[src/rtl/mem_port_arbiter_if.sv]
// Purpose: bundles the fetch, data and memory-side signals of the shared memory port arbiter.
// Latency: none (signal bundle only).
// Backpressure: mem_ready stalls issue; requesters hold req until their rvalid pulse.
interface mem_port_arbiter_if #(
  parameter int ADDR_W = 32,
  parameter int DATA_W = 32
);
  // Instruction-fetch requester (read-only)
  logic              if_req;
  logic [ADDR_W-1:0] if_addr;
  logic              if_rvalid;
  logic [DATA_W-1:0] if_rdata;

  // MEM-stage load/store requester
  logic              d_req;
  logic              d_we;
  logic [3:0]        d_be;
  logic [ADDR_W-1:0] d_addr;
  logic [DATA_W-1:0] d_wdata;
  logic              d_rvalid;
  logic [DATA_W-1:0] d_rdata;

  // Single-ported memory
  logic              mem_req;
  logic              mem_we;
  logic [3:0]        mem_be;
  logic [ADDR_W-1:0] mem_addr;
  logic [DATA_W-1:0] mem_wdata;
  logic              mem_ready;
  logic              mem_rvalid;
  logic [DATA_W-1:0] mem_rdata;

  // Arbiter side: serves both requesters, drives the memory.
  modport slave (
    input  if_req, if_addr,
    output if_rvalid, if_rdata,
    input  d_req, d_we, d_be, d_addr, d_wdata,
    output d_rvalid, d_rdata,
    output mem_req, mem_we, mem_be, mem_addr, mem_wdata,
    input  mem_ready, mem_rvalid, mem_rdata
  );

  // Environment side: requesters plus the memory itself.
  modport master (
    output if_req, if_addr,
    input  if_rvalid, if_rdata,
    output d_req, d_we, d_be, d_addr, d_wdata,
    input  d_rvalid, d_rdata,
    input  mem_req, mem_we, mem_be, mem_addr, mem_wdata,
    output mem_ready, mem_rvalid, mem_rdata
  );
endinterface

[src/rtl/mem_port_arbiter.sv]
// Purpose: shares one single-ported memory between fetch and load/store, data-first with a fetch starvation limit.
// Latency: req at cycle 0 -> mem_req at 1 -> rvalid at 3 minimum; empty store (be=0) answers at cycle 1.
// Backpressure: mem_req and its fields are held stable until mem_ready; one transaction outstanding at a time.
module mem_port_arbiter #(
  parameter int ADDR_W       = 32,
  parameter int DATA_W       = 32,
  parameter int STARVE_LIMIT = 4
) (
  input  logic              clk,
  input  logic              reset,
  mem_port_arbiter_if.slave bus
);

  localparam int              CNT_W = $clog2(STARVE_LIMIT + 1);
  localparam logic [CNT_W-1:0] LIMIT = CNT_W'(STARVE_LIMIT);

  typedef enum logic [1:0] {
    IDLE  = 2'd0,
    ISSUE = 2'd1,
    WAIT  = 2'd2,
    RESP  = 2'd3
  } state_t;

  state_t            r_state;
  logic              r_owner;      // 1 = data requester, 0 = fetch
  logic              r_store;      // granted data access is a store (rdata forced to 0)
  logic [CNT_W-1:0]  r_starve_cnt;

  logic              r_mem_req;
  logic              r_mem_we;
  logic [3:0]        r_mem_be;
  logic [ADDR_W-1:0] r_mem_addr;
  logic [DATA_W-1:0] r_mem_wdata;
  logic              r_if_rvalid;
  logic [DATA_W-1:0] r_if_rdata;
  logic              r_d_rvalid;
  logic [DATA_W-1:0] r_d_rdata;

  logic              w_any_req;
  logic              w_pick_data;
  logic              w_empty_store;

  // Arbitration decision: data wins a tie unless fetch has been passed over STARVE_LIMIT times.
  always_comb begin
    w_any_req     = bus.if_req | bus.d_req;
    w_pick_data   = bus.d_req & (~bus.if_req | (r_starve_cnt != LIMIT));
    w_empty_store = bus.d_we & (bus.d_be == 4'b0000);
  end

  // Transaction FSM with all outputs registered; rvalid/rdata default low so RESP is a 1-cycle pulse.
  always_ff @(posedge clk) begin
    if (reset) begin
      r_state      <= IDLE;
      r_owner      <= 1'b0;
      r_store      <= 1'b0;
      r_starve_cnt <= '0;
      r_mem_req    <= 1'b0;
      r_mem_we     <= 1'b0;
      r_mem_be     <= 4'b0000;
      r_mem_addr   <= '0;
      r_mem_wdata  <= '0;
      r_if_rvalid  <= 1'b0;
      r_if_rdata   <= '0;
      r_d_rvalid   <= 1'b0;
      r_d_rdata    <= '0;
    end else begin
      r_if_rvalid <= 1'b0;
      r_if_rdata  <= '0;
      r_d_rvalid  <= 1'b0;
      r_d_rdata   <= '0;
      case (r_state)
        IDLE: begin
          if (w_any_req) begin
            r_owner <= w_pick_data;
            if (w_pick_data) begin
              // Each data grant over a waiting fetch moves fetch closer to being forced.
              if (bus.if_req) begin
                if (r_starve_cnt != LIMIT) r_starve_cnt <= r_starve_cnt + 1'b1;
              end else begin
                r_starve_cnt <= '0;
              end
              r_store <= bus.d_we;
              if (w_empty_store) begin
                // Nothing to write: acknowledge without touching memory.
                r_d_rvalid <= 1'b1;
                r_state    <= RESP;
              end else begin
                r_mem_req   <= 1'b1;
                r_mem_we    <= bus.d_we;
                r_mem_be    <= bus.d_be;
                r_mem_addr  <= bus.d_addr;
                r_mem_wdata <= bus.d_wdata;
                r_state     <= ISSUE;
              end
            end else begin
              r_starve_cnt <= '0;
              r_store      <= 1'b0;
              r_mem_req    <= 1'b1;
              r_mem_we     <= 1'b0;
              r_mem_be     <= 4'b1111;
              r_mem_addr   <= bus.if_addr;
              r_mem_wdata  <= '0;
              r_state      <= ISSUE;
            end
          end
        end
        ISSUE: begin
          if (bus.mem_ready) begin
            r_mem_req   <= 1'b0;
            r_mem_we    <= 1'b0;
            r_mem_be    <= 4'b0000;
            r_mem_addr  <= '0;
            r_mem_wdata <= '0;
            r_state     <= WAIT;
          end
        end
        WAIT: begin
          if (bus.mem_rvalid) begin
            if (r_owner) begin
              r_d_rvalid <= 1'b1;
              r_d_rdata  <= r_store ? '0 : bus.mem_rdata;
            end else begin
              r_if_rvalid <= 1'b1;
              r_if_rdata  <= bus.mem_rdata;
            end
            r_state <= RESP;
          end
        end
        RESP: begin
          r_state <= IDLE;
        end
        default: begin
          r_state <= IDLE;
        end
      endcase
    end
  end

  assign bus.mem_req   = r_mem_req;
  assign bus.mem_we    = r_mem_we;
  assign bus.mem_be    = r_mem_be;
  assign bus.mem_addr  = r_mem_addr;
  assign bus.mem_wdata = r_mem_wdata;
  assign bus.if_rvalid = r_if_rvalid;
  assign bus.if_rdata  = r_if_rdata;
  assign bus.d_rvalid  = r_d_rvalid;
  assign bus.d_rdata   = r_d_rdata;

endmodule

[src/flat_wrapper.sv]
// flat-port wrapper written by rule: the top's interface ports become plain ports
module mem_port_arbiter_flat 
#(
  parameter int ADDR_W       = 32,
  parameter int DATA_W       = 32,
  parameter int STARVE_LIMIT = 4
)
  (clk, reset, bus_if_req, bus_if_addr, bus_if_rvalid, bus_if_rdata, bus_d_req, bus_d_we, bus_d_be, bus_d_addr, bus_d_wdata, bus_d_rvalid, bus_d_rdata, bus_mem_req, bus_mem_we, bus_mem_be, bus_mem_addr, bus_mem_wdata, bus_mem_ready, bus_mem_rvalid, bus_mem_rdata);
  mem_port_arbiter_if #(.ADDR_W(ADDR_W), .DATA_W(DATA_W)) bus_i ();
  input  logic clk;
  input  logic reset;
  input wire logic [$bits(bus_i.if_req)-1:0] bus_if_req;
  input wire logic [$bits(bus_i.if_addr)-1:0] bus_if_addr;
  output wire logic [$bits(bus_i.if_rvalid)-1:0] bus_if_rvalid;
  output wire logic [$bits(bus_i.if_rdata)-1:0] bus_if_rdata;
  input wire logic [$bits(bus_i.d_req)-1:0] bus_d_req;
  input wire logic [$bits(bus_i.d_we)-1:0] bus_d_we;
  input wire logic [$bits(bus_i.d_be)-1:0] bus_d_be;
  input wire logic [$bits(bus_i.d_addr)-1:0] bus_d_addr;
  input wire logic [$bits(bus_i.d_wdata)-1:0] bus_d_wdata;
  output wire logic [$bits(bus_i.d_rvalid)-1:0] bus_d_rvalid;
  output wire logic [$bits(bus_i.d_rdata)-1:0] bus_d_rdata;
  output wire logic [$bits(bus_i.mem_req)-1:0] bus_mem_req;
  output wire logic [$bits(bus_i.mem_we)-1:0] bus_mem_we;
  output wire logic [$bits(bus_i.mem_be)-1:0] bus_mem_be;
  output wire logic [$bits(bus_i.mem_addr)-1:0] bus_mem_addr;
  output wire logic [$bits(bus_i.mem_wdata)-1:0] bus_mem_wdata;
  input wire logic [$bits(bus_i.mem_ready)-1:0] bus_mem_ready;
  input wire logic [$bits(bus_i.mem_rvalid)-1:0] bus_mem_rvalid;
  input wire logic [$bits(bus_i.mem_rdata)-1:0] bus_mem_rdata;
  assign bus_i.if_req = bus_if_req;
  assign bus_i.if_addr = bus_if_addr;
  assign bus_if_rvalid = bus_i.if_rvalid;
  assign bus_if_rdata = bus_i.if_rdata;
  assign bus_i.d_req = bus_d_req;
  assign bus_i.d_we = bus_d_we;
  assign bus_i.d_be = bus_d_be;
  assign bus_i.d_addr = bus_d_addr;
  assign bus_i.d_wdata = bus_d_wdata;
  assign bus_d_rvalid = bus_i.d_rvalid;
  assign bus_d_rdata = bus_i.d_rdata;
  assign bus_mem_req = bus_i.mem_req;
  assign bus_mem_we = bus_i.mem_we;
  assign bus_mem_be = bus_i.mem_be;
  assign bus_mem_addr = bus_i.mem_addr;
  assign bus_mem_wdata = bus_i.mem_wdata;
  assign bus_i.mem_ready = bus_mem_ready;
  assign bus_i.mem_rvalid = bus_mem_rvalid;
  assign bus_i.mem_rdata = bus_mem_rdata;
  mem_port_arbiter #(.ADDR_W(ADDR_W), .DATA_W(DATA_W), .STARVE_LIMIT(STARVE_LIMIT)) u_core (.clk(clk), .reset(reset), .bus(bus_i));
endmodule
[config.mk]
export PLATFORM = ihp-sg13g2
export DESIGN_NAME = mem_port_arbiter_flat
export DESIGN_NICKNAME = d
export VERILOG_FILES = /design/src/rtl/mem_port_arbiter_if.sv /design/src/rtl/mem_port_arbiter.sv /design/src/flat_wrapper.sv
export SDC_FILE = /design/constraint.sdc
export NUM_CORES = 1
export LEC_CHECK = 0
export BUFFER_PORTS_ARGS = -buffer_cell sg13g2_buf_1
export CORE_MARGIN = 30
export CORE_UTILIZATION = 50
export CTS_CLUSTER_SIZE = 7
export DETAILED_ROUTE_END_ITERATION = 10
export MAX_ROUTING_LAYER = Metal4
export PLACE_DENSITY = 0.82
export SYNTH_ARGS = -nofsm -noshare
export SYNTH_HDL_FRONTEND = slang
export SYNTH_SLANG_ARGS = --single-unit
[constraint.sdc]
create_clock -name clk -period 1.55 [get_ports clk]
set_clock_uncertainty 0.15 [all_clocks]
set_input_delay 0.31 -clock clk [delete_from_list [all_inputs] [get_ports clk]]
set_output_delay 0.31 -clock clk [all_outputs]
set_load 0.02 [all_outputs]
[ihp-sg13g2_excerpts/config.mk]
# Excerpt of ihp-sg13g2/config.mk
# A value set with ?= is a default, which the design's own settings replace.
export DONT_USE_CELLS += \
sg13g2_lgcp_1 \
sg13g2_sighold \
sg13g2_slgcp_1 \
sg13g2_dfrbp_2
export CORE_MARGIN ?= 17.5
export PLACE_DENSITY ?= 0.65
export MIN_ROUTING_LAYER    ?= Metal2
export MAX_ROUTING_LAYER    ?= Metal5
[ihp-sg13g2_excerpts/tech.lef]
# Excerpt of ihp-sg13g2/lef/sg13g2_tech.lef
LAYER Metal1
  TYPE ROUTING ;
  DIRECTION HORIZONTAL ;
  PITCH 0.42 ;
  WIDTH 0.16 ;
END Metal1
LAYER Metal2
  TYPE ROUTING ;
  DIRECTION VERTICAL ;
  PITCH 0.48 ;
  WIDTH 0.20 ;
END Metal2
LAYER Metal3
  TYPE ROUTING ;
  DIRECTION HORIZONTAL ;
  PITCH 0.42 ;
  WIDTH 0.20 ;
END Metal3
LAYER Metal4
  TYPE ROUTING ;
  DIRECTION VERTICAL ;
  PITCH 0.48 ;
  WIDTH 0.20 ;
END Metal4
LAYER Metal5
  TYPE ROUTING ;
  DIRECTION HORIZONTAL ;
  PITCH 0.42 ;
  WIDTH 0.20 ;
END Metal5
# Excerpt of ihp-sg13g2/lef/sg13g2_stdcell.lef
SITE CoreSite
  CLASS CORE ;
  SIZE 0.48 BY 3.78 ;
END CoreSite
[ihp-sg13g2_excerpts/setRC.tcl]
# Excerpt of ihp-sg13g2/setRC.tcl
# Resistance in kohm and capacitance in pF, per um of wire. Final timing uses extracted values instead.
set_layer_rc -layer Metal2 -resistance 2.53519E-03 -capacitance 1.69121E-04
set_layer_rc -layer Metal3 -resistance 1.54329E-03 -capacitance 1.82832E-04
set_layer_rc -layer Metal4 -resistance 6.31424E-04 -capacitance 1.66454E-04
set_layer_rc -layer Metal5 -resistance 6.84051E-04 -capacitance 8.57431E-05
set_wire_rc -signal -resistance 2.07259E-03 -capacitance 1.73072E-04
set_wire_rc -clock -resistance 2.48603E-03 -capacitance 1.44812E-04
[ihp-sg13g2_excerpts/cells.lib]
/* An excerpt, not the whole library; the values are those that the flow read. It holds, for a
   selection of cell families, the type with the most total area after synthesis of the first run.
   Some cells of the worst setup path after synthesis of the first run are included. Delay tables
   are given for some arcs of that path, cut to the rows and columns near its slews and loads. Where
   several tables fit an arc's edges, the slowest sets its delay; tables that set no delay on this
   path are left out. The other tables are samples, cut to their first index points. Other cells,
   attributes and tables are omitted. */
/* ihp-sg13g2/lib/sg13g2_stdcell_typ_1p20V_25C.lib */
library (sg13g2_stdcell_typ_1p20V_25C) {
  delay_model : table_lookup;
  capacitive_load_unit (1,pf);
  leakage_power_unit : "1pW";
  time_unit : "1ns";
  voltage_unit : "1V";
  nom_temperature : 25;
  nom_voltage : 1.2;
  operating_conditions (sg13g2_stdcell_typ_1p20V_25C) {
    process : 1;
    temperature : 25;
    voltage : 1.2;
  }
  power_lut_template (POWER_7x7ds1) {
    variable_1 : input_transition_time;
    variable_2 : total_output_net_capacitance;
  }
  lu_table_template (TIMING_DELAY_7x7ds1) {
    variable_1 : input_net_transition;
    variable_2 : total_output_net_capacitance;
  }
  power_lut_template (passive_POWER_7x1ds1) {
    variable_1 : input_transition_time;
  }
  cell (sg13g2_a21o_1) {
    area : 12.7008;
    pin (X) {
      direction : "output";
      function : "((A1*A2)+B1)";
      timing () {
        related_pin : "A1";
        timing_sense : positive_unate;
        timing_type : combinational;
        when : "!B1";
        cell_fall (TIMING_DELAY_7x7ds1) {
          index_1 ("0.0186, 0.0966");
          index_2 ("0.001, 0.0234");
          values ( \
            "0.0920313, 0.15567", \
            "0.121914, 0.18623" \
          );
        }
      }
    }
    pin (A1) {
      direction : "input";
      capacitance : 0.00271758;
    }
    pin (A2) {
      direction : "input";
      capacitance : 0.00280734;
    }
    pin (B1) {
      direction : "input";
      capacitance : 0.00263163;
    }
  }
  cell (sg13g2_buf_2) {
    area : 9.072;
    pin (X) {
      direction : "output";
      function : "A";
      timing () {
        related_pin : "A";
        timing_sense : positive_unate;
        timing_type : combinational;
        cell_fall (TIMING_DELAY_7x7ds1) {
          index_1 ("0.0186, 0.0966");
          index_2 ("0.001, 0.0468, 0.078");
          values ( \
            "0.0610477, 0.122568, 0.157706", \
            "0.0973287, 0.160149, 0.195372" \
          );
        }
      }
    }
    pin (A) {
      direction : "input";
      capacitance : 0.00261926;
    }
  }
  cell (sg13g2_dfrbpq_1) {
    area : 48.9888;
    cell_leakage_power : 510.516;
    pin (Q) {
      direction : "output";
      function : "IQ";
    }
    pin (CLK) {
      direction : "input";
      capacitance : 0.00276968;
      internal_power () {
        rise_power (passive_POWER_7x1ds1) {
          index_1 ("0.0186, 0.0966");
          values ( \
            "0.0110468, 0.0106605" \
          );
        }
      }
    }
    pin (D) {
      direction : "input";
      capacitance : 0.00141962;
    }
    pin (RESET_B) {
      direction : "input";
      capacitance : 0.00508666;
    }
    ff (IQ,IQN) {
      clear : "RESET_B'";
      clocked_on : "CLK";
      next_state : "D";
    }
  }
  cell (sg13g2_nand3b_1) {
    area : 12.7008;
    cell_leakage_power : 134.524;
    pin (Y) {
      direction : "output";
      function : "!(!A_N*B*C)";
      timing () {
        related_pin : "B";
        timing_sense : negative_unate;
        timing_type : combinational;
        cell_fall (TIMING_DELAY_7x7ds1) {
          index_1 ("0.0186, 0.0966");
          index_2 ("0.001, 0.0234");
          values ( \
            "0.0562315, 0.19242", \
            "0.0810279, 0.225939" \
          );
        }
      }
      internal_power () {
        related_pin : "C";
        rise_power (POWER_7x7ds1) {
          index_1 ("0.0186, 0.0966, 0.174");
          index_2 ("0.001, 0.0234");
          values ( \
            "0.0024699, 0.00248709", \
            "0.00226343, 0.00238221", \
            "0.00232985, 0.00232263" \
          );
        }
      }
    }
    pin (A_N) {
      direction : "input";
      capacitance : 0.00222256;
    }
    pin (B) {
      direction : "input";
      capacitance : 0.00297309;
    }
    pin (C) {
      direction : "input";
      capacitance : 0.00298984;
    }
  }
  cell (sg13g2_nor2b_2) {
    area : 12.7008;
    pin (Y) {
      direction : "output";
      function : "!(A+!B_N)";
      timing () {
        related_pin : "B_N";
        timing_sense : positive_unate;
        timing_type : combinational;
        cell_fall (TIMING_DELAY_7x7ds1) {
          index_1 ("0.0186, 0.0966, 0.174");
          index_2 ("0.001, 0.0468");
          values ( \
            "0.0700496, 0.129777", \
            "0.10684, 0.167617", \
            "0.131482, 0.193655" \
          );
        }
      }
    }
    pin (A) {
      direction : "input";
      capacitance : 0.00567165;
    }
    pin (B_N) {
      direction : "input";
      capacitance : 0.00268047;
    }
  }
  cell (sg13g2_o21ai_1) {
    area : 9.072;
    cell_leakage_power : 126.64;
    pin (Y) {
      direction : "output";
      function : "!((A1+A2)*B1)";
      timing () {
        related_pin : "A1";
        timing_sense : negative_unate;
        timing_type : combinational;
        cell_rise (TIMING_DELAY_7x7ds1) {
          index_1 ("0.0186, 0.0966, 0.174");
          index_2 ("0.001, 0.0234, 0.039");
          values ( \
            "0.0668415, 0.223627, 0.330984", \
            "0.0953483, 0.256032, 0.363672", \
            "0.113884, 0.283765, 0.391799" \
          );
        }
      }
      timing () {
        related_pin : "B1";
        timing_sense : negative_unate;
        timing_type : combinational;
        when : "(!A1 * A2)";
        cell_rise (TIMING_DELAY_7x7ds1) {
          index_1 ("0.0186, 0.0966, 0.174");
          index_2 ("0.001, 0.0234");
          values ( \
            "0.0262113, 0.103863", \
            "0.049992, 0.147256", \
            "0.0625123, 0.18345" \
          );
        }
      }
    }
    pin (A1) {
      direction : "input";
      capacitance : 0.00337155;
    }
    pin (A2) {
      direction : "input";
      capacitance : 0.0033406;
    }
    pin (B1) {
      direction : "input";
      capacitance : 0.00320963;
    }
  }
}
* Word-level counts from Yosys, hierarchy flattened *
Index checks and enable logic that the tools add are counted.

word-level totals
  flip-flop bits (word level) = 143
  latch bits = 0
  RAM bits = 0
  memory bits (read-only) = 0
  output and inout port bits = 136
  word-level logic and storage cells = 81
  memories kept = 0

cells by class
  add/subtract/negate cells = 1
  multipliers = 0
  divide/modulo/power cells = 0
  $lt $le $gt $ge = 0
  equality and inequality tests = 9
  shift-type cells = 0
  muxes and demuxes = 40
  bitwise operators = 8
  reduce and logical (&&, ||, !) cells = 10

operator list
  kind                   count
  $mux W32               7
  $pmux W32 S2           2
  $mux W4                4
  $mux W1                14
  $mux W2                5
  $mux W3                3
  $ne A3 B3 Y1 const B   3
  $pmux W2 S4            1
  $pmux W4 S2            1
  $pmux W1 S2            3
  $reduce_and A3 Y1      2
  $reduce_or A5 Y1       1
  $eq A2 B2 Y1 const B   2
  $logic_not A4 Y1       1
  $ne A2 B2 Y1 const B   2
  $not A1 Y1             4
  $reduce_and A4 Y1      1
  $reduce_or A4 Y1       1
  $add A3 B1 Y3 const B  1
  $reduce_or A3 Y1       1
  $and A1 B1 Y1          2
  $eq A2 B1 Y1 const B   1
  $logic_not A2 Y1       1
  $ne A2 B1 Y1 const B   1
  3 further kinds        4

* Logic depth before layout (Yosys ltp) *
Gate-level depths: netlist of the first run.

  depth after elaboration = 6
  gate-level depth with buffers = 9
  depth with buffers taken out = 5

* Least setup slack after synthesis of the first run *
No wires, ideal clock.

  path type = input to register
  start point = input port bus_if_req
  end point = register u_core.r_mem_we (netlist: u_core.bus.mem_we)
  arrival time = 1092 ps
  required time = 1272 ps
  slack = 180 ps
  stages on the path = 9
  buffers on the path = 4
  cells stage by stage = nor2b_2 -> a21o_1 -> buf_2 -> o21ai_1 -> buf_4 -> buf_16 -> buf_16 -> nand3b_1 -> o21ai_1

between the ends
  longest elaborated chain between the ends = 6
  elaborated cells between the ends (all ways) = 10
  classes of those cells = eq/ne: 2; mux: 3; bitwise: 4; reduce/logical: 1

RTL lines
  element               RTL line                RTL
  start, declared       flat_wrapper.sv:12      input wire logic [$bits(bus_i.if_req)-1:0] bus_if_req;
  $not A1 Y1            mem_port_arbiter.sv:46  w_pick_data = bus.d_req & (~bus.if_req | (r_starve_cnt != LIMIT));
  $or A1 B1 Y1          mem_port_arbiter.sv:46
  $and A1 B1 Y1         mem_port_arbiter.sv:46
  $mux W1               mem_port_arbiter.sv:75  if (w_pick_data) begin
  $mux W1               mem_port_arbiter.sv:73  if (w_any_req) begin
  $pmux W1 S2           mem_port_arbiter.sv:71  case (r_state)
  end signal, assigned  mem_port_arbiter.sv:89  r_mem_we <= bus.d_we;
  end, declared         mem_port_arbiter.sv:30  logic r_mem_we;

Parallel ways exist; a longest one is shown, timed or not. The select of a mux whose other input is x is not followed.
A chain may end at the register's enable or synchronous reset.

* Final worst setup path of the first run *
  start point = register u_core.r_state[0]
  end point = register u_core.r_mem_addr[30] (netlist: u_core.bus.mem_addr[30])

between the ends
  longest elaborated chain between the ends = 3
  elaborated cells between the ends (all ways) = 8
  classes of those cells = eq/ne: 4; mux: 1; reduce/logical: 3

RTL lines
  element                                                RTL line                 RTL
  start, declared                                        mem_port_arbiter.sv:24   state_t r_state;
  start signal, assigned                                 mem_port_arbiter.sv:53   r_state <= IDLE;
  start signal, assigned                                 mem_port_arbiter.sv:86   r_state <= RESP;
  start signal, assigned                                 mem_port_arbiter.sv:93   r_state <= ISSUE;
  $eq A2 B1 Y1 or $logic_not A2 Y1 (tied branches)       mem_port_arbiter.sv:71
  $ne A2 B2 Y1 (no source line) (tied with other cells)  n/a
  $reduce_and A4 Y1 (no source line)                     n/a
  end signal, assigned                                   mem_port_arbiter.sv:91   r_mem_addr <= bus.d_addr;
  end signal, assigned                                   mem_port_arbiter.sv:101  r_mem_addr <= bus.if_addr;
  end, declared                                          mem_port_arbiter.sv:32   logic [ADDR_W-1:0] r_mem_addr;

Parallel ways exist; a longest one is shown, timed or not.

* Use of the excerpt's cells after synthesis of the first run *
cells by type
  cell type                      count  area of all instances (µm²)
  dfrbpq_1                       143    7005.4
  nand3b_1                       68     863.7
  o21ai_1                        75     680.4
  buf_2                          11     99.8
  a21o_1                         1      12.7
  nor2b_2                        1      12.7
  types not in the excerpt (22)  249    2797.7
  all cells                      548    11472.3

* Worst setup path after synthesis of the first run, arc by arc *
No wires, ideal clock.

launch
  path type = input to register
  arrival at the input port = 0.3100 ns

arcs
  cell type  arc     transitions  input slew (ns)  load (pF)  cell delay (ns)  arrival at the output (ns)
  nor2b_2    B_N->Y  fall->fall   0.0000           0.0082     0.0707           0.3807
  a21o_1     A1->X   fall->fall   0.0322           0.0026     0.1018           0.4824
  buf_2      A->X    fall->fall   0.0264           0.0247     0.0966           0.5790
  o21ai_1    A1->Y   fall->rise   0.0502           0.0039     0.0986           0.6776
  buf_4      A->X    rise->rise   0.0828           0.0299     0.1291           0.8067
  buf_16     A->X    rise->rise   0.0487           0.1388     0.0980           0.9046
  buf_16     A->X    rise->rise   0.0490           0.0308     0.0766           0.9812
  nand3b_1   B->Y    rise->fall   0.0230           0.0031     0.0706           1.0518
  o21ai_1    B1->Y   fall->rise   0.0587           0.0014     0.0400           1.0919

end of the path
  arrival time = 1.0919 ns
  required time = 1.2721 ns
  slack = 0.1802 ns

==> flow_summary.ini, run 1 <==
[global_routing]
overflow = 0
gr-usage-all-layers_pct = 13.6
grt_max_degree = 17
antenna_found_initial = 0
grt_pass1_vias = 6172
grt_pass1_wl_mm = 48.8

[sta]
hold_viol_final = 0
fin_crit_sh_pct = 96.2
min_period_ns = 1.49
hold_ws_ns = 0.0186
tightest_slew_ns = 0.224
max_freq_mhz = 671
drv_slew = 0
setup_viol = 0
slew_headroom_pct = 91.0
drv_fanout = 1

[synthesis]
synth.top_cells.by_count = dfrbpq_1, o21ai_1, nand2_1, nand3b_1, and2_1
synth.avg_cell_area_um2 = 20.9
synth-seq-cells = 143
yosysTopAreaCell = dfrbpq_1
synth_cell_types = 28
synth_seq_area_share_pct = 61.1
synthCells = 548
yosysMostFrequentCell = dfrbpq_1
synth_flop_cell = dfrbpq_1
yosysTopAreaCellShare_pct = 61.1
yosysWarnings = 1
ys_top_cells_by_area = dfrbpq_1, nand3b_1, o21ai_1, and2_1, mux2_1
synth_area_mm2 = 0.0115

[drt]
dr.pass1.iters = 6
drc_errors = 0
wl_per_cell_um = 29.5
antenna_left = 0
drt_iter0_markers = 356
wirelength_mm = 33.8
via_per_inst = 5.08
vias = 5827

[final_layout]
fillers = 905
stdcell_area_mm2 = 0.0175
syn_to_final_growth_pct = 52.2
antenna_cells = 0
instances_no_fill = 1147
final_layout_size_suffix_gt1_share_pct = 8.20
finalNetCount = 1273

[floorplanning]
die_w_um = 211
coreArea_mm2 = 0.0229
rows = 40
dieArea_mm2 = 0.0447
die_y_um = 211
tap_cells = 0
initial_utilization_pct = 50.2
pin_count = 275

[run_status]
violations = fanout limit
status = finished, violations left

[cts]
clock_latency_ns = 0.36
cts_buffers = 49
cts_tree = built
cts_buffer_depth = 3
cts_max_level = 5
cts.root.buffer_cell = buf_8
clk_pin_slew_ns = 0.03
cts_sinks = 143

[critical_path]
arrival_ns = 1.57
cp_max_fo = 8
reg2reg_depth = 9
regToRegSetupSlack_ns = 0.06
cp_data_required_time_ns = 1.63
critPathCaptureType = flip-flop
start_kind = flip-flop
critPathKind = flip-flop to flip-flop

[pwr]
switchingPower_mw = 2.01
power_frac_seq_pct = 48.9
power_density_mw_per_mm2 = 621
combPwrFrac_pct = 9.9
clock_power_share_pct = 41.2
ir_worst_vdd_uv = 5830
swShare_pct = 18.5
p_int_mw = 8.84
total_leakage_power_nw = 489

[worst_hold_path]
min_path_type = primary input to flip-flop
min_path_cells = 3

[placement]
placed_area_mm2 = 0.0148
place_congestion = 0.780
port_buffers = 274
dp.cells = 1016
post-dp-hpwl_mm = 23.7

[run]
maxCapViolations = 0
-- final timing paths --
kind                                         from                                   end
max                u_core.r_state[0]$_SDFFE_PP0P_  u_core.bus.mem_addr[30]$_SDFFE_PP0P_
min reg2reg  u_core.bus.mem_addr[22]$_SDFFE_PP0P_  u_core.bus.mem_addr[22]$_SDFFE_PP0P_
min                                 bus_mem_ready        u_core.r_state[1]$_SDFFE_PP0P_
max reg2reg        u_core.r_state[0]$_SDFFE_PP0P_  u_core.bus.mem_addr[30]$_SDFFE_PP0P_
-- final cells by class --
class	count	area (um^2)	area share [%]
inverter	3	16.3	0.0935
clock inverter	15	81.6	0.468
multi-input combinational	356	3660	21.0
clock buffer	49	1500	8.62
timing repair buffer	438	4140	23.7
tie	143	1040	5.95
sequential	143	7010	40.2
-- sequential cells by signal, summed over array words and instances (netlist names) --
name and cells:
u_core.bus.if_rdata 32, u_core.r_store 1, u_core.bus.mem_we 1, u_core.bus.mem_be 4
u_core.r_starve_cnt 3, u_core.bus.mem_req 1, u_core.r_owner 1, u_core.bus.mem_wdata 32
u_core.bus.if_rvalid 1, u_core.bus.mem_addr 32, u_core.bus.d_rvalid 1, u_core.r_state 2
u_core.bus.d_rdata 32
-- what timing repair did --
item,CTS,global route
endpoints found under the hold margin,97,0
endpoints found under the setup margin,11,32
pin swaps,0,3
hold buffers,65,0
setup buffers,0,2
resized for setup,2,5
-- metal layers --
layer	vias to the layer above	wire length (um)	global-route usage, %
Metal5	-	0	-
Metal4	0	679	0.0880
Metal3	143	15500	15.9
Metal2	2673	17600	24.3
Metal1	3011	-	-
-- worst max-delay path: stages, from the launching register on --
cell and delay, ns:
dfrbpq_2 0.22, nor2_2 0.09, nand3_1 0.12, o21ai_1 0.15
buf_2 0.13, buf_4 0.12, buf_8 0.08, buf_4 0.10
nand3b_1 0.11, o21ai_1 0.06
-- placed cells by master, fill, tap and decap left out, drive strengths merged --
master       Yosys  routed
inv              3      18
dfrbpq         143     143
or3              1       1
mux2            32      32
nand3            4       4
tiehi            1     143
a21oi            9       9
dlygate4sd3      0      65
nand2b           1       1
and2            66      66
nand3b          68      68
nor4             3       3
buf             45     422
or2              3       3
nor2b            5       5
nand2           71      71
o21ai           75      75
nor3             4       4
a22oi            3       3
nor2            10      10
a21o             1       1
-- power groups by stage --
stage	Clock, mW	Combinational [mW]	Sequential, mW
after floorplan	0	0.555	5.42
after global placement	0	0.914	5.34
after detailed placement	0	0.936	5.34
after CTS	4.47	1.05	5.30
after global routing	4.67	1.16	5.31
final	4.47	1.08	5.30
-- through the flow --
stage | setup slack [ns] | total power [mW] | utilization, % | setup TNS [ns]
floorplan | 0.180 | 5.97 | - | 0
global placement | -0.0871 | 6.25 | 64.5 | -2.72
detailed placement | -0.269 | 6.28 | 64.6 | -8.37
CTS | 0.0139 | 10.8 | 76.2 | 0
global route | -0.0345 | 11.1 | 76.4 | -0.0859
finish | 0.0589 | 10.8 | 76.4 | 0
-- cell families after synthesis --
group | share of synthesized area, %
DFF | 61.1
muxes | 5.06
buffers and inverters | 6.94
and+or+nand+nor | 19.8
other | 0.0633
AOI/OAI and AO/OA | 7.04
Note: power is estimated with default switching activity, not from simulation.
==> run 2, diff against run 1 <==
- SETUP_SLACK_MARGIN: not set -> 0.3
==> run 2 against run 1 <==
Effect of this change:
- the run still ends with fanout limit unresolved
- clock power barely moved
- sequential share of layout area fell by 1.0 points
- sequential power barely moved
==> flow_summary.ini, run 2 (synthesized netlist as in run 1, its figures left out) <==
[run_status]
status = finished, violations left
violations = fanout limit

[final_layout]
instances_no_fill = 1159
final_layout_size_suffix_gt1_share_pct = 9.40
antenna_cells = 0
syn_to_final_growth_pct = 56.1
finalNetCount = 1285
layout_commonest_cell = buf_1
layout_common_cells = buf_1, tiehi, dfrbpq_1

[global_routing]
grt_pass1_vias = 6185
overflow = 0
grt_pass1_wl_mm = 49.2
grt_max_degree = 17
antenna_found_initial = 0
gr-usage-all-layers_pct = 13.8

[sta]
hold_viol_final = 0
slew_headroom_pct = 92.0
fin_crit_sh_pct = 95.3
drv_slew = 0
setup_ws_ns = 0.0724
max_freq_mhz = 677
setup_viol = 0
min_period_ns = 1.48
rsz0062_at_grt = yes
drv_fanout = 1
tightest_slew_ns = 0.200

[cts]
cts_tree = built
cts_max_level = 5
cts_buffers = 49
clock_latency_ns = 0.36
clk_pin_slew_ns = 0.02
cts_sinks = 143
cts_buffer_depth = 3
cts.root.buffer_cell = buf_8

[pwr]
power_density_mw_per_mm2 = 616
ir_worst_vdd_uv = 18000
total_leakage_power_nw = 486

[floorplanning]
tap_cells = 0
die_w_um = 211
rows = 40
dieArea_mm2 = 0.0447
die_y_um = 211
pin_count = 275
initial_utilization_pct = 50.2
coreArea_mm2 = 0.0229

[drt]
drc_errors = 0
wl_per_cell_um = 30.3
drt_iter0_markers = 328
dr.pass1.iters = 4
wirelength_mm = 35.1
antenna_left = 0
vias = 6033
via_per_inst = 5.21

[critical_path]
r2r_end = u_core.bus.mem_wdata[25]$_SDFFE_PP0P_
path_buf_inv = 4
regToRegSetupSlack_ns = 0.07
cp_data_required_time_ns = 1.62
reg2reg_depth = 9
rr_startpoint = u_core.r_state[1]$_SDFFE_PP0P_
max_stage_delay_ns = 0.20
arrival_ns = 1.54
path_cells = nor2_2 > nand3_1 > o21ai_1 > buf_2 > buf_8 > buf_1 > buf_8 > nand3b_1 > o21ai_1
start_kind = flip-flop
cp_max_fo = 6
critPathCaptureType = flip-flop
path_delay_family = buffers and inverters
critPathKind = flip-flop to flip-flop
path_depth = 9
slowest_stage = dfrbpq_2

[worst_hold_path]
min_path_type = primary input to flip-flop
hp-start = bus_mem_ready
min_path_cells = 3
whs_endpoint = u_core.r_state[1]$_SDFFE_PP0P_

[placement]
post-dp-hpwl_mm = 23.6
place_ws_ns = -0.306
port_buffers = 274
place_congestion = 0.779
dp.cells = 1008

[run]
maxCapViolations = 0
-- run 2: cell count changes in the layout (fill, tap and decap cells not counted), sizes merged --
cell,before,now
buf,422,433
dlygate4sd3,65,66
-- run 2: worst max-delay path by stage --
| stage | endpoint | slack [ns] | from |
|---|---|---|---|
| 3_5_place_dp | u_core.bus.mem_wdata[14]$_SDFFE_PP0P_ | -0.31 | bus_d_be[2] |
| 5_1_grt | u_core.bus.mem_wdata[25]$_SDFFE_PP0P_ | -0.01 | u_core.r_state[1]$_SDFFE_PP0P_ |
| 6_report | u_core.bus.mem_wdata[25]$_SDFFE_PP0P_ | 0.07 | u_core.r_state[1]$_SDFFE_PP0P_ |
| 4_1_cts | u_core.bus.mem_wdata[3]$_SDFFE_PP0P_ | 0.21 | u_core.r_state[0]$_SDFFE_PP0P_ |
| 2_1_floorplan | u_core.bus.mem_we$_SDFFE_PP0P_ | 0.20 | bus_if_req |
| 3_3_place_gp | u_core.bus.mem_addr[18]$_SDFFE_PP0P_ | -0.09 | bus_d_be[1] |
-- run 2: cell type report --
cell class | count | area (um^2)
clock buffer | 49 | 1500
clock inverter | 15 | 81.6
fill | 809 | 4950
inverter | 3 | 16.3
multi-input combinational | 356 | 3680
sequential | 143 | 7010
tie | 143 | 1040
timing repair buffer | 450 | 4580
-- run 2: where the power goes --
part / internal (mW) / switching, mW
Clock: 3.08 / 1.39
Sequential: 5.24 / 0.0646
Combinational: 0.649 / 0.607
-- run 2: routing by layer --
| metal | wire, um | GRT usage [%] | part of all wire, % |
|---|---|---|---|
| Metal5 | 0 | - | 0 |
| Metal4 | 998 | 0.137 | 2.8 |
| Metal3 | 15600 | 16.0 | 44 |
| Metal2 | 18500 | 24.5 | 53 |
-- run 2: worst reg2reg max path, stage by stage, from the launching register on --
cell      delay (ns)
dfrbpq_2        0.20
nor2_2          0.08
nand3_1         0.14
o21ai_1         0.20
buf_2           0.15
buf_8           0.09
buf_1           0.09
buf_8           0.09
nand3b_1        0.09
o21ai_1         0.06
-- run 2: repair_timing --
item,4_1_cts,5_1_grt
resized for setup,34,15
setup buffers,7,14
pin swaps,5,5
setup endpoints to repair,73,94
hold endpoints to repair,98,0
hold buffers,66,0
-- run 2: metrics by stage --
stage	cell area (um^2)	TNS, ns	utilization [%]	hold WS, ns	total power, mW
6_report	17900	0	78.3	0.0366	11.0
5_1_grt	17900	-0.0103	78.3	0.0204	11.3
4_1_cts	17700	0	77.4	0.00283	10.9
3_5_place_dp	14600	-7.38	64.0	0.137	6.24
3_3_place_gp	14600	-3.86	64.0	0.133	6.22
2_1_floorplan	12500	0	-	0.138	5.98
